==> src/rtl/req_encoder_8to3_pkg.sv <==
// req_enc_pkg: shared types and defaults for the request encoder
package req_enc_pkg;
  typedef enum logic {IDLE, OFFER} req_enc_state_e;
  localparam int N_DEFAULT = 8;
endpackage

==> src/rtl/req_encoder_8to3_if.sv <==
// req_encoder_8to3_if: request capture and code handshake bundle
interface req_encoder_8to3_if #(parameter int N = 8) ();
  localparam int W = $clog2(N);
  logic enable;
  logic [N-1:0] req_in;
  logic [W-1:0] code_out;
  logic code_valid;
  logic code_ready;
  logic [N-1:0] pending_out;
  logic overflow;
  modport master (output enable, req_in, code_ready, input code_out, code_valid, pending_out, overflow);
  modport slave (input enable, req_in, code_ready, output code_out, code_valid, pending_out, overflow);
endinterface

==> src/rtl/req_encoder_8to3_pick.sv <==
// req_pick: combinational rotating- or fixed-priority picker over pending requests
module req_pick import req_enc_pkg::*; #(
  parameter int N = N_DEFAULT,
  parameter bit ROUND_ROBIN = 1,
  localparam int W = $clog2(N)
) (
  input logic [N-1:0] pending,
  input logic [W-1:0] last,
  output logic any,
  output logic [W-1:0] idx
);
  int j;
  always_comb begin
    any = |pending;
    idx = '0;
    j = 0;
    for (int k = N; k >= 1; k--) begin
      j = ROUND_ROBIN ? (int'(last) + k) % N : k - 1;
      if (pending[W'(j)]) idx = W'(j);
    end
  end
endmodule

==> src/rtl/req_encoder_8to3.sv <==
// req_encoder_8to3: captures multi-hot requests and issues them one index at a time over valid/ready
module req_encoder_8to3 import req_enc_pkg::*; #(
  parameter int N = N_DEFAULT,
  parameter bit ROUND_ROBIN = 1
) (
  input logic clk,
  input logic rst_n,
  req_encoder_8to3_if.slave bus
);
  localparam int W = $clog2(N);
  req_enc_state_e state, state_nx;
  logic [N-1:0] pending, pending_nx, taken, cap, held;
  logic [W-1:0] code, code_nx, last, pick_last, pick_idx;
  logic valid, ovf, ovf_nx, pick_any, accept, load;
  assign accept = valid && bus.code_ready;
  assign pick_last = accept ? code : last;
  req_pick #(.N(N), .ROUND_ROBIN(ROUND_ROBIN)) u_pick (
    .pending(pending),
    .last(pick_last),
    .any(pick_any),
    .idx(pick_idx)
  );
  always_comb begin
    load = pick_any && (state == IDLE || accept);
    state_nx = load ? OFFER : accept ? IDLE : state;
    code_nx = load ? pick_idx : code;
    taken = load ? N'(1) << pick_idx : '0;
    cap = bus.enable ? bus.req_in : '0;
    held = (valid && !bus.code_ready) ? N'(1) << code : '0;
    pending_nx = (pending & ~taken) | cap;
    ovf_nx = |(cap & ((pending & ~taken) | held));
  end
  always_ff @(posedge clk or negedge rst_n) begin
    if (!rst_n) begin
      state <= IDLE;
      pending <= '0;
      code <= '0;
      valid <= 1'b0;
      ovf <= 1'b0;
      last <= W'(N - 1);
    end else begin
      state <= state_nx;
      pending <= pending_nx;
      code <= code_nx;
      valid <= state_nx == OFFER;
      ovf <= ovf_nx;
      last <= pick_last;
    end
  end
  assign bus.code_out = code;
  assign bus.code_valid = valid;
  assign bus.pending_out = pending;
  assign bus.overflow = ovf;
endmodule
==> src/flat_wrapper.sv <==
// flat-port wrapper written by rule: the top's interface ports become plain ports
module req_encoder_8to3_flat import req_enc_pkg::*;
#(
  parameter int N = N_DEFAULT,
  parameter bit ROUND_ROBIN = 1
)
  (clk, rst_n, bus_enable, bus_req_in, bus_code_ready, bus_code_out, bus_code_valid, bus_pending_out, bus_overflow);
  req_encoder_8to3_if #(.N(N)) bus_i ();
  input logic clk;
  input logic rst_n;
  input wire logic [$bits(bus_i.enable)-1:0] bus_enable;
  input wire logic [$bits(bus_i.req_in)-1:0] bus_req_in;
  input wire logic [$bits(bus_i.code_ready)-1:0] bus_code_ready;
  output wire logic [$bits(bus_i.code_out)-1:0] bus_code_out;
  output wire logic [$bits(bus_i.code_valid)-1:0] bus_code_valid;
  output wire logic [$bits(bus_i.pending_out)-1:0] bus_pending_out;
  output wire logic [$bits(bus_i.overflow)-1:0] bus_overflow;
  assign bus_i.enable = bus_enable;
  assign bus_i.req_in = bus_req_in;
  assign bus_i.code_ready = bus_code_ready;
  assign bus_code_out = bus_i.code_out;
  assign bus_code_valid = bus_i.code_valid;
  assign bus_pending_out = bus_i.pending_out;
  assign bus_overflow = bus_i.overflow;
  req_encoder_8to3 #(.N(N), .ROUND_ROBIN(ROUND_ROBIN)) u_core (.clk(clk), .rst_n(rst_n), .bus(bus_i));
endmodule
==> config.mk <==
export PLATFORM = asap7
export DESIGN_NAME = req_encoder_8to3_flat
export DESIGN_NICKNAME = d
export VERILOG_FILES = /design/src/rtl/req_encoder_8to3_pkg.sv /design/src/rtl/req_encoder_8to3_if.sv /design/src/rtl/req_encoder_8to3_pick.sv /design/src/rtl/req_encoder_8to3.sv /design/src/flat_wrapper.sv
export SDC_FILE = /design/constraint.sdc
export NUM_CORES = 1
export LEC_CHECK = 0
export BUFFER_PORTS_ARGS = -buffer_cell BUFx4_ASAP7_75t_R
export CAP_MARGIN = 10
export CORE_AREA = 1 1 10 10.2
export CORNER = WC
export CTS_BUF_LIST = BUFx4_ASAP7_75t_R BUFx8_ASAP7_75t_R
export DETAILED_ROUTE_END_ITERATION = 8
export DIE_AREA = 0 0 11 11.2
export PLACE_DENSITY_LB_ADDON = 0.25
export SETUP_SLACK_MARGIN = 15.0
export SLEW_MARGIN = 10
export SYNTH_ARGS = -nofsm -noshare
export SYNTH_HDL_FRONTEND = slang
export SYNTH_SLANG_ARGS = --single-unit
==> constraint.sdc <==
# times in ps, capacitances in fF
create_clock -name clk -period 1190 [get_ports clk]
set_input_delay 297.5 -clock clk [delete_from_list [all_inputs] [get_ports clk]]
set_output_delay 297.5 -clock clk [all_outputs]
set_load 5 [all_outputs]
==> reports/metrics.yaml, run 1 <==
r2r_end: "u_core.bus.overflow"
antenna_cells: 0
synth_top_cell_area_share_pct: 19.4
cts_buffers: 3
dieArea_um2: 123
route.m3.wl_um: 359
avgSynthCellArea_um2: 0.117
route.detailed.drc: 0
die_h_um: 11.2
sequentialPowerShare_pct: 16.9
dr_total_vias: 2601
power_leakage_nw: 349
grt_usage_pct: 7.59
hold_violations: 0
post-place-ws_ps: 151
m4_length_um: 56
drv_slew: 0
seq_area_frac_synth_pct: 19.4
syn_area_um2: 31.2
outcome: "finished, final reports clean"
cts-root-buf: "BUFx4"
pin_count: 25
reg2reg_depth: 13
crit_path_end: "u_core.bus.overflow"
power.total_mw: 0.172
worst_pin_slew_ps: 223
drtPass1Iterations: 3
dp_hpwl_um: 575
grt_overflow_total: 0
core_um2: 79.9
fin_util_pct: 43.2
drv_cap: 0
cts-resized-gates: 0
max_slew_margin_pct: 30.4
finalSetupViolCount: 0
initial_core_util_pct: 39.1
endpoint_kind: "flop"
post_dp_cell_area_um2: 34.0
antenna_left: 0
finalWorstSetupSlack_ps: 225
wl_m2_um: 321
drtIter0Drc: 70
cts_setup_buffers: 0
cp-startpoint: "bus_code_ready"
rsz0062_at_grt: "false"
swShare_pct: 49.2
finalInstanceArea_um2: 34.5
final_cell_mix: "27 x BUFx4, 22 x OR3x1, 21 x OA21x2"
p_int_mw: 0.0870
grt_pass1_wl_um: 1200
ys_seq_elements: 16
worstPathCellList: "BUFx4 -> INVx4 -> OAI21x1 -> AO22x1 -> OAI22x1 -> AO221x1 -> OA21x2 -> OA211x2 -> OA211x2 -> AO21x1 -> OR3x1 -> AO22x1 -> OR4x1"
numPortBuffers: 24
drive_gt1_share_pct: 35.2
ir_drop_mv: 1.03
nets: 300
clock_skew_ps: 3.21
p_comb_share_pct: 77.3
post-place-cells: 349
post_drt_wl_per_cell_um: 2.13
yosysUniqueCellTypes: 38
cts_tree: "built"
min_path_cells: 1
post-route-min-period_ps: 965
top_usage_layer: "M2"
yosysTopAreaCell: "DFFASRHQNx1"
required_ps: 1256
fin_cells: 353
critPathMaxStageDelay_ps: 98
netlist_top_cells_area: "DFFASRHQNx1 19%, OAI21x1 7.5%, OA21x2 6.9%"
cp_slowest_cell: "AO22x1"
hp-class: "flop to flop"
cts_sinks: 16
via_per_inst: 7.37
fin_setup_tns_ps: 0
cp-start-kind: "primary input"
final_common_cell: "BUFx4"
die_width_um: 11
place_congestion: 0.572
grt_max_degree: 20
m2_usage_pct: 19.2
std_cell_rows: 33
wl_um: 752
cp.arrival_ps: 1031
p_sw_mw: 0.0846
area_delta_synth_final_pct: 10.4
yosysWarnings: 1
path_class: "primary input to flop"
clkPwrFrac_pct: 5.8
r2r_start: "u_core.state"
fin_crit_sh_pct: 81.1
grt_use_m4_pct: 1.53
cts_max_level: 1
cts_hold_buf: 0
fmax_mhz: 1040
clockBufferDepth: 2
timing.hold.ws_ps: 121
powerDensity_nw_per_um2: 4990
cp_max_fo: 18
clk_pin_slew_ps: 31
rrSetupSlack_ps: 271
grt_pass1_vias: 2329
postSynthCellCount: 268
clk_latency_ps: 73
m3_usage_pct: 14.5
==> power groups by stage <==
stage	Clock (mW)	Combinational [mW]	Sequential (mW)
2_1_floorplan	0	0.127	0.0221
3_3_place_gp	0	0.132	0.0294
3_5_place_dp	0	0.132	0.0291
4_1_cts	0.0101	0.133	0.0289
5_1_grt	0.0105	0.139	0.0296
6_report	0.00998	0.133	0.0291
==> cell usage after synthesis <==
| library cell | number |
|---|---|
| OAI21x1 | 20 |
| AND2x4 | 1 |
| AND5x1 | 1 |
| BUFx6f | 6 |
| NAND3x1 | 1 |
| NOR3x1 | 1 |
| AND2x2 | 6 |
| OA211x2 | 18 |
| BUFx2 | 14 |
| NAND2x2 | 1 |
| TIEHIx1 | 1 |
| AND4x1 | 10 |
| AO22x1 | 7 |
| INVx2 | 2 |
| NOR2x1 | 7 |
| AND3x1 | 13 |
| NAND2x1 | 19 |
| BUFx3 | 3 |
| BUFx4f | 1 |
| INVx5 | 1 |
| OA33x2 | 1 |
| OR3x2 | 1 |
| DFFASRHQNx1 | 16 |
| OR3x1 | 22 |
| AOI21x1 | 1 |
| OAI22x1 | 8 |
| INVx4 | 2 |
| AOI221x1 | 1 |
| AO221x1 | 5 |
| OR2x2 | 11 |
| OR4x1 | 8 |
| INVx1 | 14 |
| OA22x2 | 2 |
| XNOR2x2 | 3 |
| AO21x1 | 16 |
| OA222x2 | 1 |
| INVx3 | 2 |
| OA21x2 | 21 |
==> sequential cells by signal (all words and copies together), names as in the netlist <==
signal / cells
u_core.state: 1
u_core.bus.pending_out: 8
u_core.bus.code_out: 3
u_core.bus.overflow: 1
u_core.last: 3
==> logic make-up after synthesis <==
group	share of synthesized area, %
compound gates	37.5
xor+xnor	1.54
buf+inv	11.0
flops	19.4
other cells	0.140
simple gates	30.4
==> cell type report <==
type,count,area [µm²]
Fill cell,441,45.4
Multi-Input combinational cell,206,21.7
Sequential cell,16,6.07
Timing Repair Buffer,24,2.45
Tap cell,66,1.92
Inverter,21,1.15
Tie cell,16,0.700
Clock buffer,4,0.481
==> how the worst min path moves through the flow <==
| stage | startpoint | end | slack, ps |
|---|---|---|---|
| after global placement | u_core.bus.pending_out[2] | u_core.bus.pending_out[2] | 124 |
| after global routing | u_core.bus.pending_out[2] | u_core.bus.pending_out[2] | 130 |
| after detailed placement | u_core.bus.pending_out[2] | u_core.bus.pending_out[2] | 122 |
| final | u_core.bus.pending_out[2] | u_core.bus.pending_out[2] | 121 |
| after floorplan | u_core.bus.pending_out[2] | u_core.bus.pending_out[2] | 103 |
| after CTS | u_core.bus.pending_out[2] | u_core.bus.pending_out[2] | 125 |
==> routing by layer <==
layer  up-vias  part of all wire, %
M1        1010                    -
M3         128                   48
M4          15                  7.4
M7           -                    0
M2        1448                   43
M5           0                  2.0
M6           0                    0
==> worst max-delay path, delay by kind of cell <==
family	cells	cell delay, ps
AOI/OAI and AO/OA	9	529
and+or+nand+nor	2	116
buffers and inverters	2	85
Note: power is estimated with default switching activity, not from simulation.
==> run 2, diff against run 1 <==
Settings changed: ABC_AREA from default to 1, CORE_AREA 1 1 10 10.2 to 1 1 10.1 10.3, DIE_AREA 0 0 11 11.2 to 0 0 11.1 11.3.
Clock period 1190 ps to 1005 ps, I/O delays scaled along.
==> reports/metrics.yaml, run 2 <==
outcome: "finished, final reports clean"
synth_commonest_cells: "48 x AOI21x1, 44 x OAI21x1, 30 x INVx1, 21 x NOR2x1"
grt_pass1_wl_um: 1090  # -9.1%
final_common_cell: "AOI21x1"
endpoint_kind: "flop"
antenna_cells: 0  # unchanged
die_width_um: 11.1  # +0.91%
fillers: 442  # +0.23%
hp-start: "u_core.bus.pending_out[3]"
postSynthCellCount: 270  # +0.75%
cp_max_fo: 8  # -10
hold_end: "u_core.bus.pending_out[3]"
drtIter0Drc: 43  # -39%
dp_hpwl_um: 585  # +1.6%
fmax_mhz: 1160
clk_pin_slew_ps: 30  # about the same
seq_area_um2: 6.07  # unchanged
multiInputGateArea_um2: 22.4  # +3.2%
synth_comb_area_leader: "compound AO/OA/AOI/OAI gates"
cts-resized-gates: 0  # unchanged
hold_violations: 0  # unchanged
largest_reg_flops: 8  # unchanged
grt_usage_pct: 6.85  # -0.75 points
numPortBuffers: 24  # unchanged
drive_gt1_share_pct: 26.5  # -8.7 points
pin_count: 25  # unchanged
synth_xor_area_share_pct: 2.52  # +0.98 points
netlist_top_cells_area: "DFFASRHQNx1 19%, AOI21x1 18%, OAI21x1 16%"
clockBufferDepth: 2  # unchanged
synth-compound-area-share_pct: 40.6  # +3.1 points
die_h_um: 11.3  # +0.89%
nets: 323  # +7.7%
grt_pass1_vias: 2291  # -1.6%
async_reset_ff_share_pct: 100  # unchanged
cts-root-buf: "BUFx4"
clk_latency_ps: 73  # about the same
dr_total_vias: 2379  # -8.5%
ir_drop_mv: 1.67  # +63%
cp.arrival_ps: 908  # -123 ps
area_delta_synth_final_pct: 15.1
hp-class: "flop to flop"
initial_core_util_pct: 38.2  # -0.92 points
path_class: "primary input to flop"
fin_crit_sh_pct: 85.8
std_cell_rows: 34  # +3.0%
max_slew_margin_pct: 33.2  # +2.8 points
finalSetupViolCount: 0  # unchanged
powerDensity_nw_per_um2: 7110  # +42%
required_ps: 1051  # -205 ps
drtPass1Iterations: 3  # unchanged
cts_tree: "built"
via_per_inst: 6.29  # -15%
synth-simple-area-share_pct: 27.2  # -3.2 points
post_drt_wl_per_cell_um: 1.75  # -18%
r2r_start: "u_core.state"
cts_buffers: 3  # unchanged
core_um2: 83.3  # +4.3%
post-route-min-period_ps: 862
rsz0062_at_grt: "false"
reg2reg_depth: 19  # +6
place_congestion: 0.546  # -4.5%
fin_util_pct: 43.9  # +0.79 points
drv_slew: 0  # unchanged
yosysMostFrequentCell: "AOI21x1"
cp-start-kind: "primary input"
cts_sinks: 16  # unchanged
synth-adder-area-share_pct: 0  # unchanged
rrSetupSlack_ps: 165  # -106 ps
power_leakage_nw: 346  # -0.96%
grt_overflow_total: 0  # unchanged
synth_flop_cell: "DFFASRHQNx1"
drv_cap: 0  # unchanged
antenna_left: 0  # unchanged
cts_max_level: 1  # unchanged
route.detailed.drc: 0  # unchanged
avgSynthCellArea_um2: 0.118  # +1.1%
ys_seq_elements: 16  # unchanged
dieArea_um2: 125  # +1.8%
yosysWarnings: 1  # unchanged
cts_setup_buffers: 0  # unchanged
fin_setup_tns_ps: 0  # unchanged
seq_area_frac_synth_pct: 19.1  # -0.35 points
cts_hold_buf: 0  # unchanged
min_path_cells: 2  # +1
final_cell_mix: "48 x AOI21x1, 44 x OAI21x1, 30 x INVx1"
synth_top_cell_area_share_pct: 19.1  # -0.35 points
r2r_end: "u_core.bus.overflow"
yosysUniqueCellTypes: 33  # -13%
clock_skew_ps: 3.67  # +0.456 ps
syn_area_um2: 31.8  # +1.8%
worst_pin_slew_ps: 214  # -8.93 ps
wl_um: 662  # -12%
grt_max_degree: 17  # -15%
yosysTopAreaCell: "DFFASRHQNx1"
==> run 2: cell types whose count changed after synthesis, moves of 8 or more <==
cell	delta
OAI21x1	+24
BUFx2	-13
AND2x2	+8
OA211x2	-18
OR3x1	-22
OA21x2	-18
AOI21x1	+47
AND4x1	-10
INVx1	+16
OAI22x1	-8
NOR2x1	+14
OR2x2	-10
==> run 2: how the worst max path moves through the flow <==
stage | start | endpoint | slack [ps] | depth (start not counted)
finish | bus_code_ready | u_core.bus.overflow | 143 | 21
global route | bus_code_ready | u_core.bus.overflow | 114 | 21
CTS | bus_code_ready | u_core.bus.overflow | 146 | 19
detailed placement | bus_code_ready | u_core.bus.overflow | 65 | 19
global placement | bus_code_ready | u_core.bus.overflow | 61 | 19
floorplan | bus_code_ready | u_core.bus.overflow | 143 | 19
==> run 2: cells by family (layout without fill, tap and decap cells) <==
group / after synthesis / after routing
xor gates and xnor gates: 5 / 5
and+or+nand+nor: 84 / 84
AOI/OAI and AO/OA: 116 / 116
DFF: 16 / 16
buffers and inverters: 48 / 73
other: 1 / 16
==> run 2: per-stage QoR <==
step	instance area (µm²)	setup WS, ps	std cells	hold slack (ps)	power [mW]
5_1_grt	36.6	114	378	131	0.272
3_3_place_gp	36.1	60.7	374	129	0.250
4_1_cts	36.6	146	378	129	0.261
3_5_place_dp	36.1	64.9	374	128	0.249
6_report	36.6	143	378	127	0.260
2_1_floorplan	32.5	143	285	119	0.222
==> run 2: cell type report <==
class                   instances  share of cell area [%]
well taps                      68                    5.42
flip-flops and latches         16                    16.6
inverters                      42                    6.29
clock buffers                   4                    1.31
repair buffers                 27                    7.33
multi-input cells             205                    61.2
tie cells                      16                    1.91
==> run 2: critical path, cell delays in order <==
cell and delay, ps:
BUFx4 50, NAND3x2 56, NAND2x2 48, BUFx3 59
NAND2x2 23, OAI21x1 25, NAND2x1 31, AOI21x1 27
INVx2 25, NAND2x2 24, AOI21x1 32, INVx1 23
OAI21x1 23, AOI21x1 18, OAI21x1 33, NOR2x1 33
AOI21x1 30, OAI21x1 23, NAND2x1 21, NOR2x1 26
NAND2x2 21
==> run 2: layer usage <==
layer,GRT usage (%),wire [µm]
M2,14.6,254
M3,15.2,355
M4,1.32,37
M5,1.74,15
M6,0,0
M7,0,0
==> run 2: power breakdown <==
part	total [mW]	switching (mW)	internal, mW
registers	0.0300	0.00789	0.0221
clock network	0.0117	0.00485	0.00681
logic	0.218	0.138	0.0797
total	0.260	0.151	0.109
==> run 3, diff against run 2 <==
Settings changed: CORE_AREA 1 1 10.1 10.3 to 1.5 1.5 10.6 10.8, DIE_AREA 0 0 11.1 11.3 to 0 0 12.1 12.3.
==> reports/metrics.yaml, run 3 (same netlist as run 2, synthesis figures left out) <==
cts_max_level: 1  # unchanged
die_h_um: 12.3  # +8.8%
post_drt_wl_per_cell_um: 1.82  # +3.8%
core_um2: 83.3  # unchanged
rrSetupSlack_ps: 172  # +8 ps
cp.arrival_ps: 899  # -9 ps
ir_drop_mv: 1.40  # -16%
pin_count: 25  # unchanged
dieArea_um2: 149  # +19%
post-route-min-period_ps: 852  # -9.82 ps
endpoint_kind: "flop"
rsz0062_at_grt: "false"
hp-class: "flop to flop"
final_cell_mix: "48 x AOI21x1, 44 x OAI21x1, 30 x INVx1"
fin_crit_sh_pct: 84.8  # -0.98 points
drtPass1Iterations: 2  # -1
path_class: "primary input to flop"
p_int_mw: 0.109  # about the same
cts_setup_buffers: 0  # unchanged
cts_sinks: 16  # unchanged
p_comb_share_pct: 83.9  # about the same
wl_m2_um: 266  # +4.7%
grt_pass1_wl_um: 1150  # +6.0%
largest_reg_flops: 8  # unchanged
finalSetupViolCount: 0  # unchanged
clk_pin_slew_ps: 30  # about the same
sequentialPowerShare_pct: 11.5  # about the same
antenna_cells: 0  # unchanged
cp-start-kind: "primary input"
swShare_pct: 58.2  # +0.12 points
m4_length_um: 36  # -2.7%
place_congestion: 0.572  # +4.7%
final_common_cell: "AOI21x1"
required_ps: 1052  # about the same
clk_latency_ps: 73  # about the same
hold_violations: 0  # unchanged
area_delta_synth_final_pct: 15.1  # unchanged
clkPwrFrac_pct: 4.6  # about the same
route.m3.wl_um: 367  # +3.4%
powerDensity_nw_per_um2: 7130  # +0.30%
grt_usage_pct: 5.88  # -0.97 points
outcome: "finished, final reports clean"
cts_buffers: 3  # unchanged
drv_slew: 0  # unchanged
fillers: 450  # +1.8%
initial_core_util_pct: 38.2  # unchanged
dr_total_vias: 2391  # +0.50%
fin_setup_tns_ps: 0  # unchanged
cts-resized-gates: 0  # unchanged
wl_um: 687  # +3.8%
drive_gt1_share_pct: 26.5  # unchanged
max_slew_margin_pct: 32.6  # -0.63 points
grt_max_degree: 17  # unchanged
worst_pin_slew_ps: 216  # +2.03 ps
p_sw_mw: 0.152  # +0.51%
numPortBuffers: 24  # unchanged
die_width_um: 12.1  # +9.0%
via_per_inst: 6.33  # +0.50%
drtIter0Drc: 17  # -60%
clockBufferDepth: 2  # unchanged
power.total_mw: 0.261  # +0.30%
cts_hold_buf: 0  # unchanged
dp_hpwl_um: 602  # +3.0%
cts-root-buf: "BUFx4"
route.detailed.drc: 0  # unchanged
drv_cap: 0  # unchanged
cts_tree: "built"
grt_pass1_vias: 2292  # +0.044%
std_cell_rows: 34  # unchanged
power_leakage_nw: 346  # unchanged
cp_max_fo: 9  # +1
fmax_mhz: 1170  # +1.2%
nets: 323  # unchanged
grt_overflow_total: 0  # unchanged
clock_skew_ps: 3.93  # +0.264 ps
antenna_left: 0  # unchanged
-- run 3: cell counts in the layout (fill, tap and decap cells not counted) --
No cell type changed its count.
-- run 3: final timing paths --
path	start	endpoint	depth (start not counted)
max	bus_code_ready	u_core.bus.overflow	21
min reg2reg	u_core.bus.code_out[2]	u_core.bus.code_out[2]	2
max in group asynchronous	rst_n	u_core.last[0]	1
min in group asynchronous	rst_n	u_core.bus.pending_out[5]	1
max reg2reg	u_core.state	u_core.bus.overflow	21
min	u_core.bus.code_out[2]	u_core.bus.code_out[2]	2
-- run 3: worst max-delay path, stage by stage --
cell     delay (ps)
BUFx4            50
NAND3x2          55
NAND2x2          40
BUFx3            59
NAND2x2          24
OAI21x1          27
NAND2x1          32
AOI21x1          27
INVx2            24
NAND2x2          24
AOI21x1          31
INVx1            22
OAI21x1          23
AOI21x1          19
OAI21x1          32
NOR2x1           34
AOI21x1          31
OAI21x1          22
NAND2x1          21
NOR2x1           25
NAND2x2          20
-- run 3: power by group through the flow --
stage / clock, mW / combinational, mW / sequential (mW)
floorplan: 0 / 0.195 / 0.0273
global placement: 0 / 0.219 / 0.0307
detailed placement: 0 / 0.219 / 0.0305
CTS: 0.0118 / 0.219 / 0.0301
global route: 0.0124 / 0.231 / 0.0306
finish: 0.0119 / 0.219 / 0.0301
-- run 3: metal layers --
layer	up-vias	part of all wire [%]	global-route usage, %
M6	0	0	0
M7	-	0	0
M2	1317	39	13.0
M5	0	2.3	1.30
M4	18	5.2	1.14
M3	96	53	12.8
M1	960	-	-
-- run 3: final cells by class --
| class | instances | area, µm² | area share [%] |
|---|---|---|---|
| clock buffers | 4 | 0.481 | 1.31 |
| inverters | 42 | 2.30 | 6.29 |
| multi-input cells | 205 | 22.4 | 61.2 |
| flip-flops and latches | 16 | 6.07 | 16.6 |
| well taps | 68 | 1.98 | 5.42 |
| tie cells | 16 | 0.700 | 1.91 |
| repair buffers | 27 | 2.68 | 7.33 |
-- run 3: through the flow --
step / instance area, µm² / hold WS, ps / cells / utilization (%) / setup slack (ps)
after floorplan: 32.5 / 119 / 285 / - / 143
after detailed placement: 36.1 / 129 / 374 / 43.4 / 70.5
after global routing: 36.6 / 138 / 378 / 43.9 / 118
after CTS: 36.6 / 129 / 378 / 43.9 / 152
after global placement: 36.1 / 133 / 374 / 43.4 / 70.0
final: 36.6 / 130 / 378 / 43.9 / 153
